<file path="config.mk">
export PLATFORM = ihp-sg13g2
export DESIGN_NAME = shift_sequencer
export DESIGN_NICKNAME = d
export VERILOG_FILES = /design/src/rtl/alu_pkg.sv /design/src/rtl/shift_stage.sv /design/src/rtl/shift_sequencer.sv
export SDC_FILE = /design/constraint.sdc
export NUM_CORES = 1
export LEC_CHECK = 0
export ABC_AREA = 1
export BUFFER_PORTS_ARGS = -buffer_cell sg13g2_buf_2
export CORE_MARGIN = 20
export CORE_UTILIZATION = 58
export CTS_CLUSTER_DIAMETER = 80
export DETAILED_ROUTE_END_ITERATION = 8
export PLACE_DENSITY = 0.8
export SLEW_MARGIN = 30
export SYNTH_ARGS = -nofsm -noshare
export SYNTH_HDL_FRONTEND = slang
export SYNTH_SLANG_ARGS = --single-unit
export TNS_END_PERCENT = 20
</file>
<file path="constraint.sdc">
create_clock -name clk -period 1.67 [get_ports clk]
set_clock_uncertainty 0.1 [all_clocks]
set_input_delay 0.501 -clock clk [delete_from_list [all_inputs] [get_ports clk]]
set_output_delay 0.501 -clock clk [all_outputs]
set_load 0.05 [all_outputs]
</file>
<file path="src/rtl/alu_pkg.sv">
// ---------------------------------------------------------------------------
// alu_pkg
// Shared constants for the ALU shift path:
//   WIDTH / AMT_W  : operand width (8) and shift-amount width (3)
//   OP_*           : shift/rotate opcodes, 101-111 are illegal
//   ST_*           : shift_sequencer state encoding (3 bits)
//   isLegalOp()    : true for the five defined opcodes
// ---------------------------------------------------------------------------
package alu_pkg;

   localparam int WIDTH = 8;
   localparam int AMT_W = 3;

   localparam logic [2:0] OP_LSL = 3'b000;
   localparam logic [2:0] OP_LSR = 3'b001;
   localparam logic [2:0] OP_ASR = 3'b010;
   localparam logic [2:0] OP_ROL = 3'b011;
   localparam logic [2:0] OP_ROR = 3'b100;

   localparam logic [2:0] ST_IDLE = 3'd0;
   localparam logic [2:0] ST_S4   = 3'd1;
   localparam logic [2:0] ST_S2   = 3'd2;
   localparam logic [2:0] ST_S1   = 3'd3;
   localparam logic [2:0] ST_DONE = 3'd4;

   function automatic logic isLegalOp(input logic [2:0] opCode);
      return (opCode <= OP_ROR);
   endfunction

endpackage

</file>
<file path="src/rtl/shift_stage.sv">
// ---------------------------------------------------------------------------
// shift_stage
// One combinational binary shift/rotate stage of k = 4, 2 or 1 positions.
// Ports:
//   data        in  operand for this stage
//   op          in  opcode (illegal opcodes pass data through)
//   k           in  stage size (4/2/1); 0 means no stage
//   enable      in  apply the stage (amount bit for this stage is set)
//   data_out    out shifted/rotated data, or data unchanged when not applied
//   carry_out   out last bit shifted or rotated out
//   carry_valid out carry_out is meaningful (stage actually applied)
// ---------------------------------------------------------------------------
module shift_stage
   import alu_pkg::*;
(
   input  logic [WIDTH-1:0] data,
   input  logic [2:0]       op,
   input  logic [AMT_W-1:0] k,
   input  logic             enable,
   output logic [WIDTH-1:0] data_out,
   output logic             carry_out,
   output logic             carry_valid
);

   // leftIdx = WIDTH - k (mod 8): the last bit leaving on a left shift, and
   // the back-shift distance for rotates. rightIdx = k - 1 for right shifts.
   logic [AMT_W-1:0] leftIdx;
   logic [AMT_W-1:0] rightIdx;

   assign leftIdx  = ~k + 1'b1;
   assign rightIdx = k - 1'b1;

   always_comb begin
      data_out    = data;
      carry_out   = 1'b0;
      carry_valid = 1'b0;
      if (enable && (k != '0) && isLegalOp(op)) begin
         carry_valid = 1'b1;
         case (op)
            OP_LSL: begin
               data_out  = data << k;
               carry_out = data[leftIdx];
            end
            OP_LSR: begin
               data_out  = data >> k;
               carry_out = data[rightIdx];
            end
            OP_ASR: begin
               data_out  = $signed(data) >>> k;
               carry_out = data[rightIdx];
            end
            OP_ROL: begin
               data_out  = (data << k) | (data >> leftIdx);
               carry_out = data[leftIdx];
            end
            OP_ROR: begin
               data_out  = (data >> k) | (data << leftIdx);
               carry_out = data[rightIdx];
            end
            default: begin
               data_out    = data;
               carry_valid = 1'b0;
            end
         endcase
      end
   end

endmodule

</file>
<file path="src/rtl/shift_sequencer.sv">
// ---------------------------------------------------------------------------
// shift_sequencer
// Multi-cycle shift/rotate controller: one shift_stage reused for the
// 4-, 2- and 1-position stages in states S4, S2, S1.
// Ports:
//   clk, rst  in  clock, synchronous active-high reset
//   start     in  request, sampled only in IDLE or DONE
//   op, amt   in  opcode and 0-7 shift amount
//   din       in  8-bit operand
//   busy      out high in S4/S2/S1
//   done      out one-cycle pulse, result valid
//   dout      out result, held until the next accept
//   carry     out last bit shifted/rotated out (0 for amt=0)
//   zero      out dout == 0
//   err       out illegal opcode flag for the held result
//
// Handshake: a cycle with start=1 while in IDLE or DONE is an accept; the
// operands are latched on that edge. start in any other state is dropped,
// never queued. done rises exactly 4 cycles after a legal accept (2 for an
// illegal opcode) and lasts one cycle; start=1 during done accepts the next
// request back-to-back.
// ---------------------------------------------------------------------------
module shift_sequencer
   import alu_pkg::*;
(
   input  logic             clk,
   input  logic             rst,
   input  logic             start,
   input  logic [2:0]       op,
   input  logic [AMT_W-1:0] amt,
   input  logic [WIDTH-1:0] din,
   output logic             busy,
   output logic             done,
   output logic [WIDTH-1:0] dout,
   output logic             carry,
   output logic             zero,
   output logic             err
);

   logic [2:0]       state;
   logic [2:0]       opReg;
   logic [AMT_W-1:0] amtReg;
   logic [WIDTH-1:0] workReg;
   logic             workCarry;

   logic [AMT_W-1:0] stageK;
   logic             stageEn;
   logic [WIDTH-1:0] stageData;
   logic             stageCarry;
   logic             stageCarryValid;

   // Stage size and enable follow the state: S4 uses amt[2], S2 amt[1],
   // S1 amt[0].
   always_comb begin
      stageK  = '0;
      stageEn = 1'b0;
      case (state)
         ST_S4: begin
            stageK  = 3'd4;
            stageEn = amtReg[2];
         end
         ST_S2: begin
            stageK  = 3'd2;
            stageEn = amtReg[1];
         end
         ST_S1: begin
            stageK  = 3'd1;
            stageEn = amtReg[0];
         end
         default: begin
            stageK  = '0;
            stageEn = 1'b0;
         end
      endcase
   end

   shift_stage uStage (
      .data        (workReg),
      .op          (opReg),
      .k           (stageK),
      .enable      (stageEn),
      .data_out    (stageData),
      .carry_out   (stageCarry),
      .carry_valid (stageCarryValid)
   );

   assign busy = (state == ST_S4) || (state == ST_S2) || (state == ST_S1);
   assign done = (state == ST_DONE);

   always_ff @(posedge clk) begin
      if (rst) begin
         state     <= ST_IDLE;
         opReg     <= '0;
         amtReg    <= '0;
         workReg   <= '0;
         workCarry <= 1'b0;
         dout      <= '0;
         carry     <= 1'b0;
         zero      <= 1'b0;
         err       <= 1'b0;
      end else begin
         case (state)
            ST_IDLE, ST_DONE: begin
               if (start) begin
                  opReg     <= op;
                  amtReg    <= amt;
                  workReg   <= din;
                  workCarry <= 1'b0;
                  carry     <= 1'b0;
                  err       <= 1'b0;
                  state     <= ST_S4;
                  // Illegal opcodes publish the operand unchanged right away;
                  // S4 then routes straight to DONE without running a stage.
                  if (!isLegalOp(op)) begin
                     dout <= din;
                     zero <= (din == '0);
                     err  <= 1'b1;
                  end
               end else begin
                  state <= ST_IDLE;
               end
            end
            ST_S4: begin
               if (!isLegalOp(opReg)) begin
                  state <= ST_DONE;
               end else begin
                  workReg <= stageData;
                  if (stageCarryValid) workCarry <= stageCarry;
                  state <= ST_S2;
               end
            end
            ST_S2: begin
               workReg <= stageData;
               if (stageCarryValid) workCarry <= stageCarry;
               state <= ST_S1;
            end
            ST_S1: begin
               workReg <= stageData;
               dout    <= stageData;
               carry   <= stageCarryValid ? stageCarry : workCarry;
               zero    <= (stageData == '0);
               state   <= ST_DONE;
            end
            default: state <= ST_IDLE;
         endcase
      end
   end

endmodule

</file>
==> flow_summary.toml, run 1 <==
[die]
die_h_um = 125
top_level_ports = 30
num_rows = 21
die-area_mm2 = 0.0157
start_util = 0.624
tap_cells = 0
coreArea_mm2 = 0.00674
die_width_um = 125

[global_routing]
grt_usage = 0.0889
grt_max_degree = 9
grt_pass1_wl_mm = 15.5
grt_pass1_vias = 2574
grt_remaining_overflow = 0
antenna_found_initial = 0

[final_layout]
layout.nets = 469
final_core_util = 0.747
layout_commonest_cell = "nand2_1"
area_growth_pct = 19.6
layout-drive-gt1-share = 0.181
final_cell_mix = "nand2_1 (95), a21oi_1 (42), buf_1 (34)"
diodes = 0
fillCellCount = 352
design_area_mm2 = 0.00504

[sta]
fmax_mhz = 630
fin_ws_ns = 0.0826
worstMarginPinSlew_ns = 0.228
rsz0062_at_grt = "yes"
slew_headroom = 0.909
slew_viol_final = 0
fin_crit_sh = 0.951
drv_fanout = 0
min_period_ns = 1.59
final.setup.tns_ns = 0
final_hold_viol_count = 0
setup_viol = 0

[route]
vias = 2643
wl_per_cell_um = 21.6
ant_nets = 0
drt_pass1_iterations = 4
viasPerCell = 5.83
wl_mm = 9.78
drtIter0Drc = 206
drcViolationCount = 0

[clock_network]
path_clk_slew_ns = 0.04
root_buffer = "buf_4"
clkLatencyLatePin_ns = 0.22
tritoncts = "built"
cts.sinks = 29
cts_made_buffers = 9
holdBufCountCts = 0
cts.htree.levels = 3
clock_path_buffers = 2

[synth]
synth_top_area_share = 0.337
synth_top_cell_by_area = "dfrbpq_1"
synthDistinctLibCells = 28
ys_ff_latch = 29
netlist_top_cells_area = "dfrbpq_1 (34%), nand2_1 (17%), a21oi_1 (9.7%)"
synth_compound_area_frac = 0.205
synth-simple-area-share = 0.378
synth_comb_area_leader = "simple AND/OR/NAND/NOR gates"
synth_seq_area_share = 0.337
netlist_area_mm2 = 0.00421
synth-xor-area-share = 0
yosys-mux-area-fraction = 0
avgSynthCellArea_um2 = 11.9
synth_warnings = 1
syn_inst = 355

[power]
p_int_w = 0.00138
p_leak_nw = 127
finalPower_w = 0.00192
pwr-share-clk = 0.198
seq_power_share = 0.546
p_per_area_mw_per_mm2 = 382
ir_drop_mv = 3.59
swShare = 0.281
comb_power_share = 0.255
switchingPower_w = 0.000540

[run]
maxCapViolCount = 0

[setup_path]
crit_start = "state[1]"
crit_path_max_fanout = 5
critPathLaunchType = "flop"
rrSetupSlack_ns = 0.11
crit_type = "reg2out"
reg2reg_to = "zero"
worstPathArrival_ns = 0.99
crit_end = "done"
endpoint_kind = "output pin"
reg2reg_depth = 14
required_ns = 1.07
rr_startpoint = "state[0]"

[hold_path]
hold_class = "reg2reg"

[place]
port_buffers = 29
placed_cell_area_mm2 = 0.00478
place_ws_ns = 0.0702
dp.final_hpwl_mm = 7.90
place_congestion = 0.506

[outcome]
status = "completed"
cell type report:
type                       count  area [um2]  share of cell area
multi-input combinational    283        2470               0.491
sequential                    29        1420               0.282
timing repair buffer          71         604               0.120
tie                           29         210              0.0418
inverter                      29         180              0.0357
clock buffer                   9         131              0.0259
clock inverter                 3        16.3             0.00324
sequential cells by signal, indices dropped and copies added (netlist names):
name / cells
state: 3
dout: 8
workReg: 8
opReg: 3
workCarry: 1
amtReg: 3
err: 1
zero: 1
carry: 1
synthesized netlist by cell type, drive strengths merged:
cell type / count
nand4: 2
or2: 1
nor3: 3
inv: 29
dfrbpq: 29
a21oi: 49
a21o: 3
tiehi: 1
nor2b: 5
nand3: 32
buf: 13
o21ai: 32
nand3b: 1
nor4: 1
a22oi: 1
nor2: 36
nand2b: 7
a221oi: 4
nand2: 106
logic make-up after synthesis:
family | count (synthesis)
AO/OA/AOI/OAI | 89
buffers and inverters | 42
flip-flops | 29
other | 1
AND/OR/NAND/NOR | 194
stage by stage:
stage | hold slack [ns] | instances
after detailed placement | 0.193 | 433
final | 0.200 | 453
after global routing | 0.224 | 453
after CTS | 0.204 | 445
after global placement | 0.191 | 433
after floorplan | 0.175 | 383
worst min-delay path by stage:
| stage | start | end | slack, ns | cells past startpoint |
|---|---|---|---|---|
| after floorplan | amtReg[0] | amtReg[0] | 0.18 | 2 |
| after global placement | dout[0] | dout[0] | 0.19 | 2 |
| after detailed placement | amtReg[1] | amtReg[1] | 0.19 | 2 |
| after CTS | dout[0] | dout[0] | 0.20 | 2 |
| after global routing | dout[0] | dout[0] | 0.22 | 2 |
| final | amtReg[1] | amtReg[1] | 0.20 | 2 |
power groups by stage:
| stage | Sequential (W) | Combinational (W) | Clock (W) |
|---|---|---|---|
| 6_report | 0.00105 | 0.000491 | 0.000381 |
| 5_1_grt | 0.00106 | 0.000544 | 0.000423 |
| 4_1_cts | 0.00105 | 0.000468 | 0.000391 |
| 3_5_place_dp | 0.00106 | 0.000464 | 0 |
| 3_3_place_gp | 0.00106 | 0.000457 | 0 |
| 2_1_floorplan | 0.00108 | 0.000308 | 0 |
per-layer routing:
layer / routed length, um / up-vias / GRT usage
Metal4: 674 / 4 / 0
Metal1: - / 1369 / -
Metal3: 4260 / 117 / 0.140
Metal5: 55 / - / 0
Metal2: 4790 / 1153 / 0.227
repair_timing:
action / CTS / global route
pin swaps: 0 / 3
endpoints found under the setup margin: 1 / 17
gates resized for setup: 1 / 11
setup buffers: 0 / 8
critical path, cell delays in order, from the launching register on:
cell,delay [ns]
dfrbpq_1,0.22
inv_1,0.09
nand2_1,0.10
buf_1,0.14
nor2_1,0.08
buf_4,0.14
Power figures use the tool's default switching activity.
==> run 2, diff against run 1 <==
- ABC_AREA: 1 -> 0
==> run 2 against run 1 <==
Net effect:
- global-route usage rose by 0.55 points
- register-to-register slack got worse by 0.05 ns
- total power rose by 14%
- clock power fell by 1%
- clock-buffer cell count did not move
- core utilization fell by 0.24 points
- sequential power rose by 4%
- synthesized cell count fell by 2.5%
- largest power group unchanged
==> flow_summary.toml, run 2 <==
[final_layout]
layout_commonest_cell = "buf_1"
layout-drive-gt1-share = 0.140
instances_no_fill = 451
area_growth_pct = 20.6
layout.nets = 467
reg_top3 = "dout (8), workReg (8)"
fillCellCount = 367
diodes = 0
design_area_mm2 = 0.00541
final_cell_mix = "buf_1 (55), a21oi_1 (54), nand2_1 (38)"

[die]
die_width_um = 128
die_h_um = 128
top_level_ports = 30
start_util = 0.618
coreArea_mm2 = 0.00726
tap_cells = 0
die-area_mm2 = 0.0164
num_rows = 22

[setup_path]
timing.critical_path.slowest_cell_delay_ns = 0.21
reg2reg_depth = 7
rrSetupSlack_ns = 0.06
rr_startpoint = "opReg[0]"
reg2reg_to = "zero"
worstPathCellList = "buf_4 -> inv_1 -> buf_1 -> nor2_1 -> buf_4"
required_ns = 1.07
worstPathArrival_ns = 1.01
critPathLaunchType = "flop"
endpoint_kind = "output pin"
crit_top_cell = "buf_4"
crit_type = "reg2out"
crit_path_max_fanout = 8
slowest_stage = "dfrbpq_1"

[synth]
netlist_top_cells_area = "dfrbpq_1 (32%), a21oi_1 (11%), o21ai_1 (7.3%)"
synthDistinctLibCells = 32
netlist_area_mm2 = 0.00449
synth_warnings = 1
synth_top_cell_by_area = "dfrbpq_1"
yosys-top-cells-count = "a21oi_1 (54), nand2_1 (38), o21ai_1 (36)"
ys_ff_latch = 29
synth_seq_area_share = 0.317
avgSynthCellArea_um2 = 13.0
synth_ff_type = "dfrbpq_1"
syn_inst = 346
yosysMostFrequentCell = "a21oi_1"
synth_top_area_share = 0.317

[sta]
slew_viol_final = 0
final_hold_viol_count = 0
min_period_ns = 1.61
fin_crit_sh = 0.964
hold_slack_ns = 0.206
drv_fanout = 0
setup_viol = 0
rsz0062_at_grt = "yes"
worstMarginPinSlew_ns = 0.320
slew_headroom = 0.873
fmax_mhz = 621

[hold_path]
min_from = "dout[7]"
hold_class = "reg2reg"
hold-path-endpoint = "dout[7]"
min_delay_path_depth = 2

[place]
dp.final_hpwl_mm = 8.42
placed_cells = 432
placed_cell_area_mm2 = 0.00514
place_congestion = 0.519
port_buffers = 29

[power]
comb_power_share = 0.327
finalPower_w = 0.00219
pwr-share-clk = 0.173
switchingPower_w = 0.000665
p_leak_nw = 141
p_per_area_mw_per_mm2 = 404
seq_power_share = 0.500
ir_drop_mv = 3.71
swShare = 0.304
p_int_w = 0.00152

[route]
ant_nets = 0
drcViolationCount = 0
drt_pass1_iterations = 4
wl_mm = 10.8
viasPerCell = 6.41
wl_per_cell_um = 24.0
vias = 2890
drtIter0Drc = 295

[global_routing]
antenna_found_initial = 0
grt_pass1_vias = 2879
grt_pass1_wl_mm = 17.4
grt_usage = 0.0944
grt_remaining_overflow = 0
grt_max_degree = 9

[run]
maxCapViolCount = 0

[outcome]
status = "completed"

[clock_network]
cts_made_buffers = 9
tritoncts = "built"
clkLatencyLatePin_ns = 0.22
path_clk_slew_ns = 0.04
holdBufCountCts = 0
root_buffer = "buf_4"
clock_path_buffers = 2
cts.sinks = 29
cts.htree.levels = 3
==> run 2: critical path: cells and delay by family (launching register included) <==
kind	cells	cell delay, ns
buffers and inverters	4	0.47
DFF	1	0.21
and+or+nand+nor	1	0.11
==> run 2: per-layer routing <==
metal	part of all wire	vias to the layer above	GRT usage	routed length, um
Metal1	-	1428	-	-
Metal2	0.46	1321	0.233	5010
Metal3	0.46	141	0.153	4990
Metal4	0.077	0	0.00204	839
Metal5	0	-	0	0
==> run 2: worst max path at each step <==
| stage | cells after the start | slack [ns] | end | startpoint |
|---|---|---|---|---|
| 2_1_floorplan | 7 | 0.16 | zero | state[1] |
| 3_3_place_gp | 8 | 0.05 | zero | state[1] |
| 3_5_place_dp | 8 | -0.005 | zero | state[1] |
| 4_1_cts | 10 | 0.04 | dout[4] | state[1] |
| 5_1_grt | 7 | -0.009 | zero | opReg[0] |
| 6_report | 5 | 0.06 | done | state[2] |
==> run 2: stage by stage <==
stage	worst slack (ns)	util	TNS, ns
2_1_floorplan	0.161	-	0
3_3_place_gp	0.0477	0.708	0
3_5_place_dp	-0.00547	0.708	-0.00547
4_1_cts	0.0389	0.732	0
5_1_grt	-0.00875	0.745	-0.0238
6_report	0.0594	0.745	0
==> run 2: cells by family after synthesis <==
family,synth area share
AOI/OAI and AO/OA,0.278
xor gates and xnor gates,0.00324
buffers and inverters,0.0748
DFF,0.317
muxes,0.0566
other,0.00162
and+or+nand+nor,0.269
==> run 2: power by group through the flow <==
stage | Clock (W) | Sequential [W] | Combinational, W
finish | 0.000377 | 0.00109 | 0.000716
global route | 0.000417 | 0.00110 | 0.000775
CTS | 0.000386 | 0.00109 | 0.000684
detailed placement | 0 | 0.00110 | 0.000673
global placement | 0 | 0.00110 | 0.000664
floorplan | 0 | 0.00110 | 0.000473
==> run 2: final cells by class <==
cell class	instances	area [um2]	area share
tie cells	29	210	0.0389
inverters	7	41.7	0.00771
flip-flops and latches	29	1430	0.264
clock buffers	9	131	0.0241
clock inverters	3	16.3	0.00302
multi-input cells	278	2740	0.506
repair buffers	96	847	0.157
==> run 2: timing repair <==
action	CTS	global route
pin swaps	0	7
setup endpoints to repair	2	17
setup buffers	3	4
endpoints found under the hold margin	0	0
resized for setup	0	14
==> run 3, diff against run 2 <==
- CORE_UTILIZATION: 58 -> 60
- PLACE_DENSITY: 0.8 -> 0.82
==> run 3 against run 2 <==
Net effect:
- fmax fell by 0.51%
- cell count rose by 0.44%
- critical endpoint is now zero
- highest routed layer is now Metal5
- hold slack got worse by 0.0022 ns
- final area rose by 1.1%
- largest cell class unchanged
- critical path depth rose by 5
- clock-buffer cell count did not move
==> flow_summary.toml, run 3 (same netlist as run 2, synthesis figures left out) <==
[clock_network]
path_clk_slew_ns = 0.04
cts_made_buffers = 9
tritoncts = "built"
clock_path_buffers = 2
cts.sinks = 29
cts.htree.levels = 3
clkLatencyLatePin_ns = 0.22
root_buffer = "buf_4"

[final_layout]
diodes = 0
layout-drive-gt1-share = 0.166
area_growth_pct = 22.0
instances_no_fill = 453
final_cell_mix = "a21oi_1 (54), buf_1 (52), buf_2 (38)"
reg_top3 = "dout (8), workReg (8)"
ff_latch_area_mm2 = 0.00143
layout.nets = 469
layout_commonest_cell = "a21oi_1"
multi_input_area_mm2 = 0.00275
fillCellCount = 346

[global_routing]
grt_remaining_overflow = 0
grt_max_degree = 9
grt_pass1_vias = 2842
grt_usage = 0.0979
grt_pass1_wl_mm = 17.6
antenna_found_initial = 0

[setup_path]
cp_top_family = "compound AO/OA/AOI/OAI gates"
crit_start = "state[0]"
required_ns = 1.66
reg2reg_to = "zero"
rrSetupSlack_ns = 0.05
critPathLaunchType = "flop"
worst-path-buf-inv = 3
worstPathCellList = "or2_1 -> o21ai_1 -> a221oi_1 -> buf_2 -> buf_2 -> buf_2 -> nor4_1 -> a21o_1 -> nand4_1 -> o21ai_1"
reg2reg_depth = 10
cp.depth = 10
crit_end = "zero"
crit_type = "reg2reg"
rr_startpoint = "state[0]"
crit_top_cell = "buf_2"
worstPathArrival_ns = 1.61
slowest_stage = "dfrbpq_2"
endpoint_kind = "flop"
crit_path_max_fanout = 8
timing.critical_path.slowest_cell_delay_ns = 0.21

[power]
p_int_w = 0.00154
finalPower_w = 0.00223
comb_power_share = 0.336
seq_power_share = 0.491
p_leak_nw = 134
pwr-share-clk = 0.173
p_per_area_mw_per_mm2 = 407
ir_drop_mv = 3.35
swShare = 0.308
switchingPower_w = 0.000687

[die]
die_h_um = 126
die-area_mm2 = 0.0160
die_width_um = 126
start_util = 0.628
top_level_ports = 30
coreArea_mm2 = 0.00715
num_rows = 22
tap_cells = 0

[route]
vias = 2994
wl_metal4_um = 910
drcViolationCount = 0
viasPerCell = 6.61
drt_pass1_iterations = 4
wl_metal3_mm = 5.04
wl_per_cell_um = 25.0
wl_mm = 11.3
ant_nets = 0
metal2_length_mm = 5.33
drtIter0Drc = 263

[place]
port_buffers = 29
dp.final_hpwl_mm = 8.82
place_congestion = 0.539
placed_cells = 435

[sta]
drv_fanout = 0
fmax_mhz = 618
worstMarginPinSlew_ns = 0.314
min_period_ns = 1.62
slew_viol_final = 0
fin_crit_sh = 0.969
final_hold_viol_count = 0
slew_headroom = 0.875
setup_viol = 0

[outcome]
status = "completed"

[hold_path]
min_delay_path_depth = 2
hold_class = "reg2reg"

[run]
maxCapViolCount = 0
## run 3: cell count changes in the layout (fill, tap and decap cells not counted), moves of 2 or more
cell / previous run / this run
dfrbpq_2: 3 / 5
dfrbpq_1: 26 / 24
buf_4: 15 / 11
buf_8: 3 / 6
nand2_2: 0 / 3
buf_2: 32 / 38
buf_1: 55 / 52
nor2_2: 2 / 4
nand2_1: 38 / 35
nor2_1: 30 / 28
## run 3: metrics by stage
stage	hold WS, ns	worst slack, ns	util	TNS, ns	cell area [um2]
4_1_cts	0.204	0.00325	0.749	0	5350
2_1_floorplan	0.177	0.161	-	0	4690
6_report	0.204	0.0512	0.766	0	5470
3_5_place_dp	0.194	-0.00330	0.726	-0.00330	5190
5_1_grt	0.220	-0.00973	0.766	-0.0101	5470
3_3_place_gp	0.182	0.0817	0.726	0	5190
## run 3: worst min path at each step
stage | end | slack (ns) | from
3_3_place_gp | dout[7] | 0.18 | dout[7]
3_5_place_dp | dout[7] | 0.19 | dout[7]
6_report | dout[7] | 0.20 | dout[7]
2_1_floorplan | amtReg[2] | 0.18 | amtReg[2]
4_1_cts | dout[7] | 0.20 | dout[7]
5_1_grt | amtReg[0] | 0.22 | amtReg[0]
## run 3: layer usage
layer,share of wire,global-route usage
Metal5,0.0051,0.00228
Metal4,0.080,0.00359
Metal2,0.47,0.248
Metal3,0.44,0.150
## run 3: what timing repair did
action	in CTS	in global routing
endpoints found under the setup margin	1	18
pin swaps	2	8
hold buffers	0	0
resized for setup	1	20
setup buffers	2	4
## run 3: power by group through the flow
stage / sequential [W] / clock, W / combinational [W]
CTS: 0.00109 / 0.000391 / 0.000707
detailed placement: 0.00110 / 0 / 0.000700
floorplan: 0.00110 / 0 / 0.000473
global route: 0.00110 / 0.000424 / 0.000802
global placement: 0.00110 / 0 / 0.000687
finish: 0.00109 / 0.000386 / 0.000750
## run 3: layout make-up
cell class	count	area share
timing repair buffer	98	0.163
clock inverter	3	0.00298
tie	29	0.0385
multi-input combinational	278	0.503
clock buffer	9	0.0239
sequential	29	0.261
inverter	7	0.00729
## run 3: worst reg2reg max path: stages, from the launching register on
cell      delay, ns
dfrbpq_2       0.21
or2_1          0.13
o21ai_1        0.11
a221oi_1       0.10
buf_2          0.11
buf_2          0.11
buf_2          0.11
nor4_1         0.15
a21o_1         0.11
nand4_1        0.12
o21ai_1        0.12
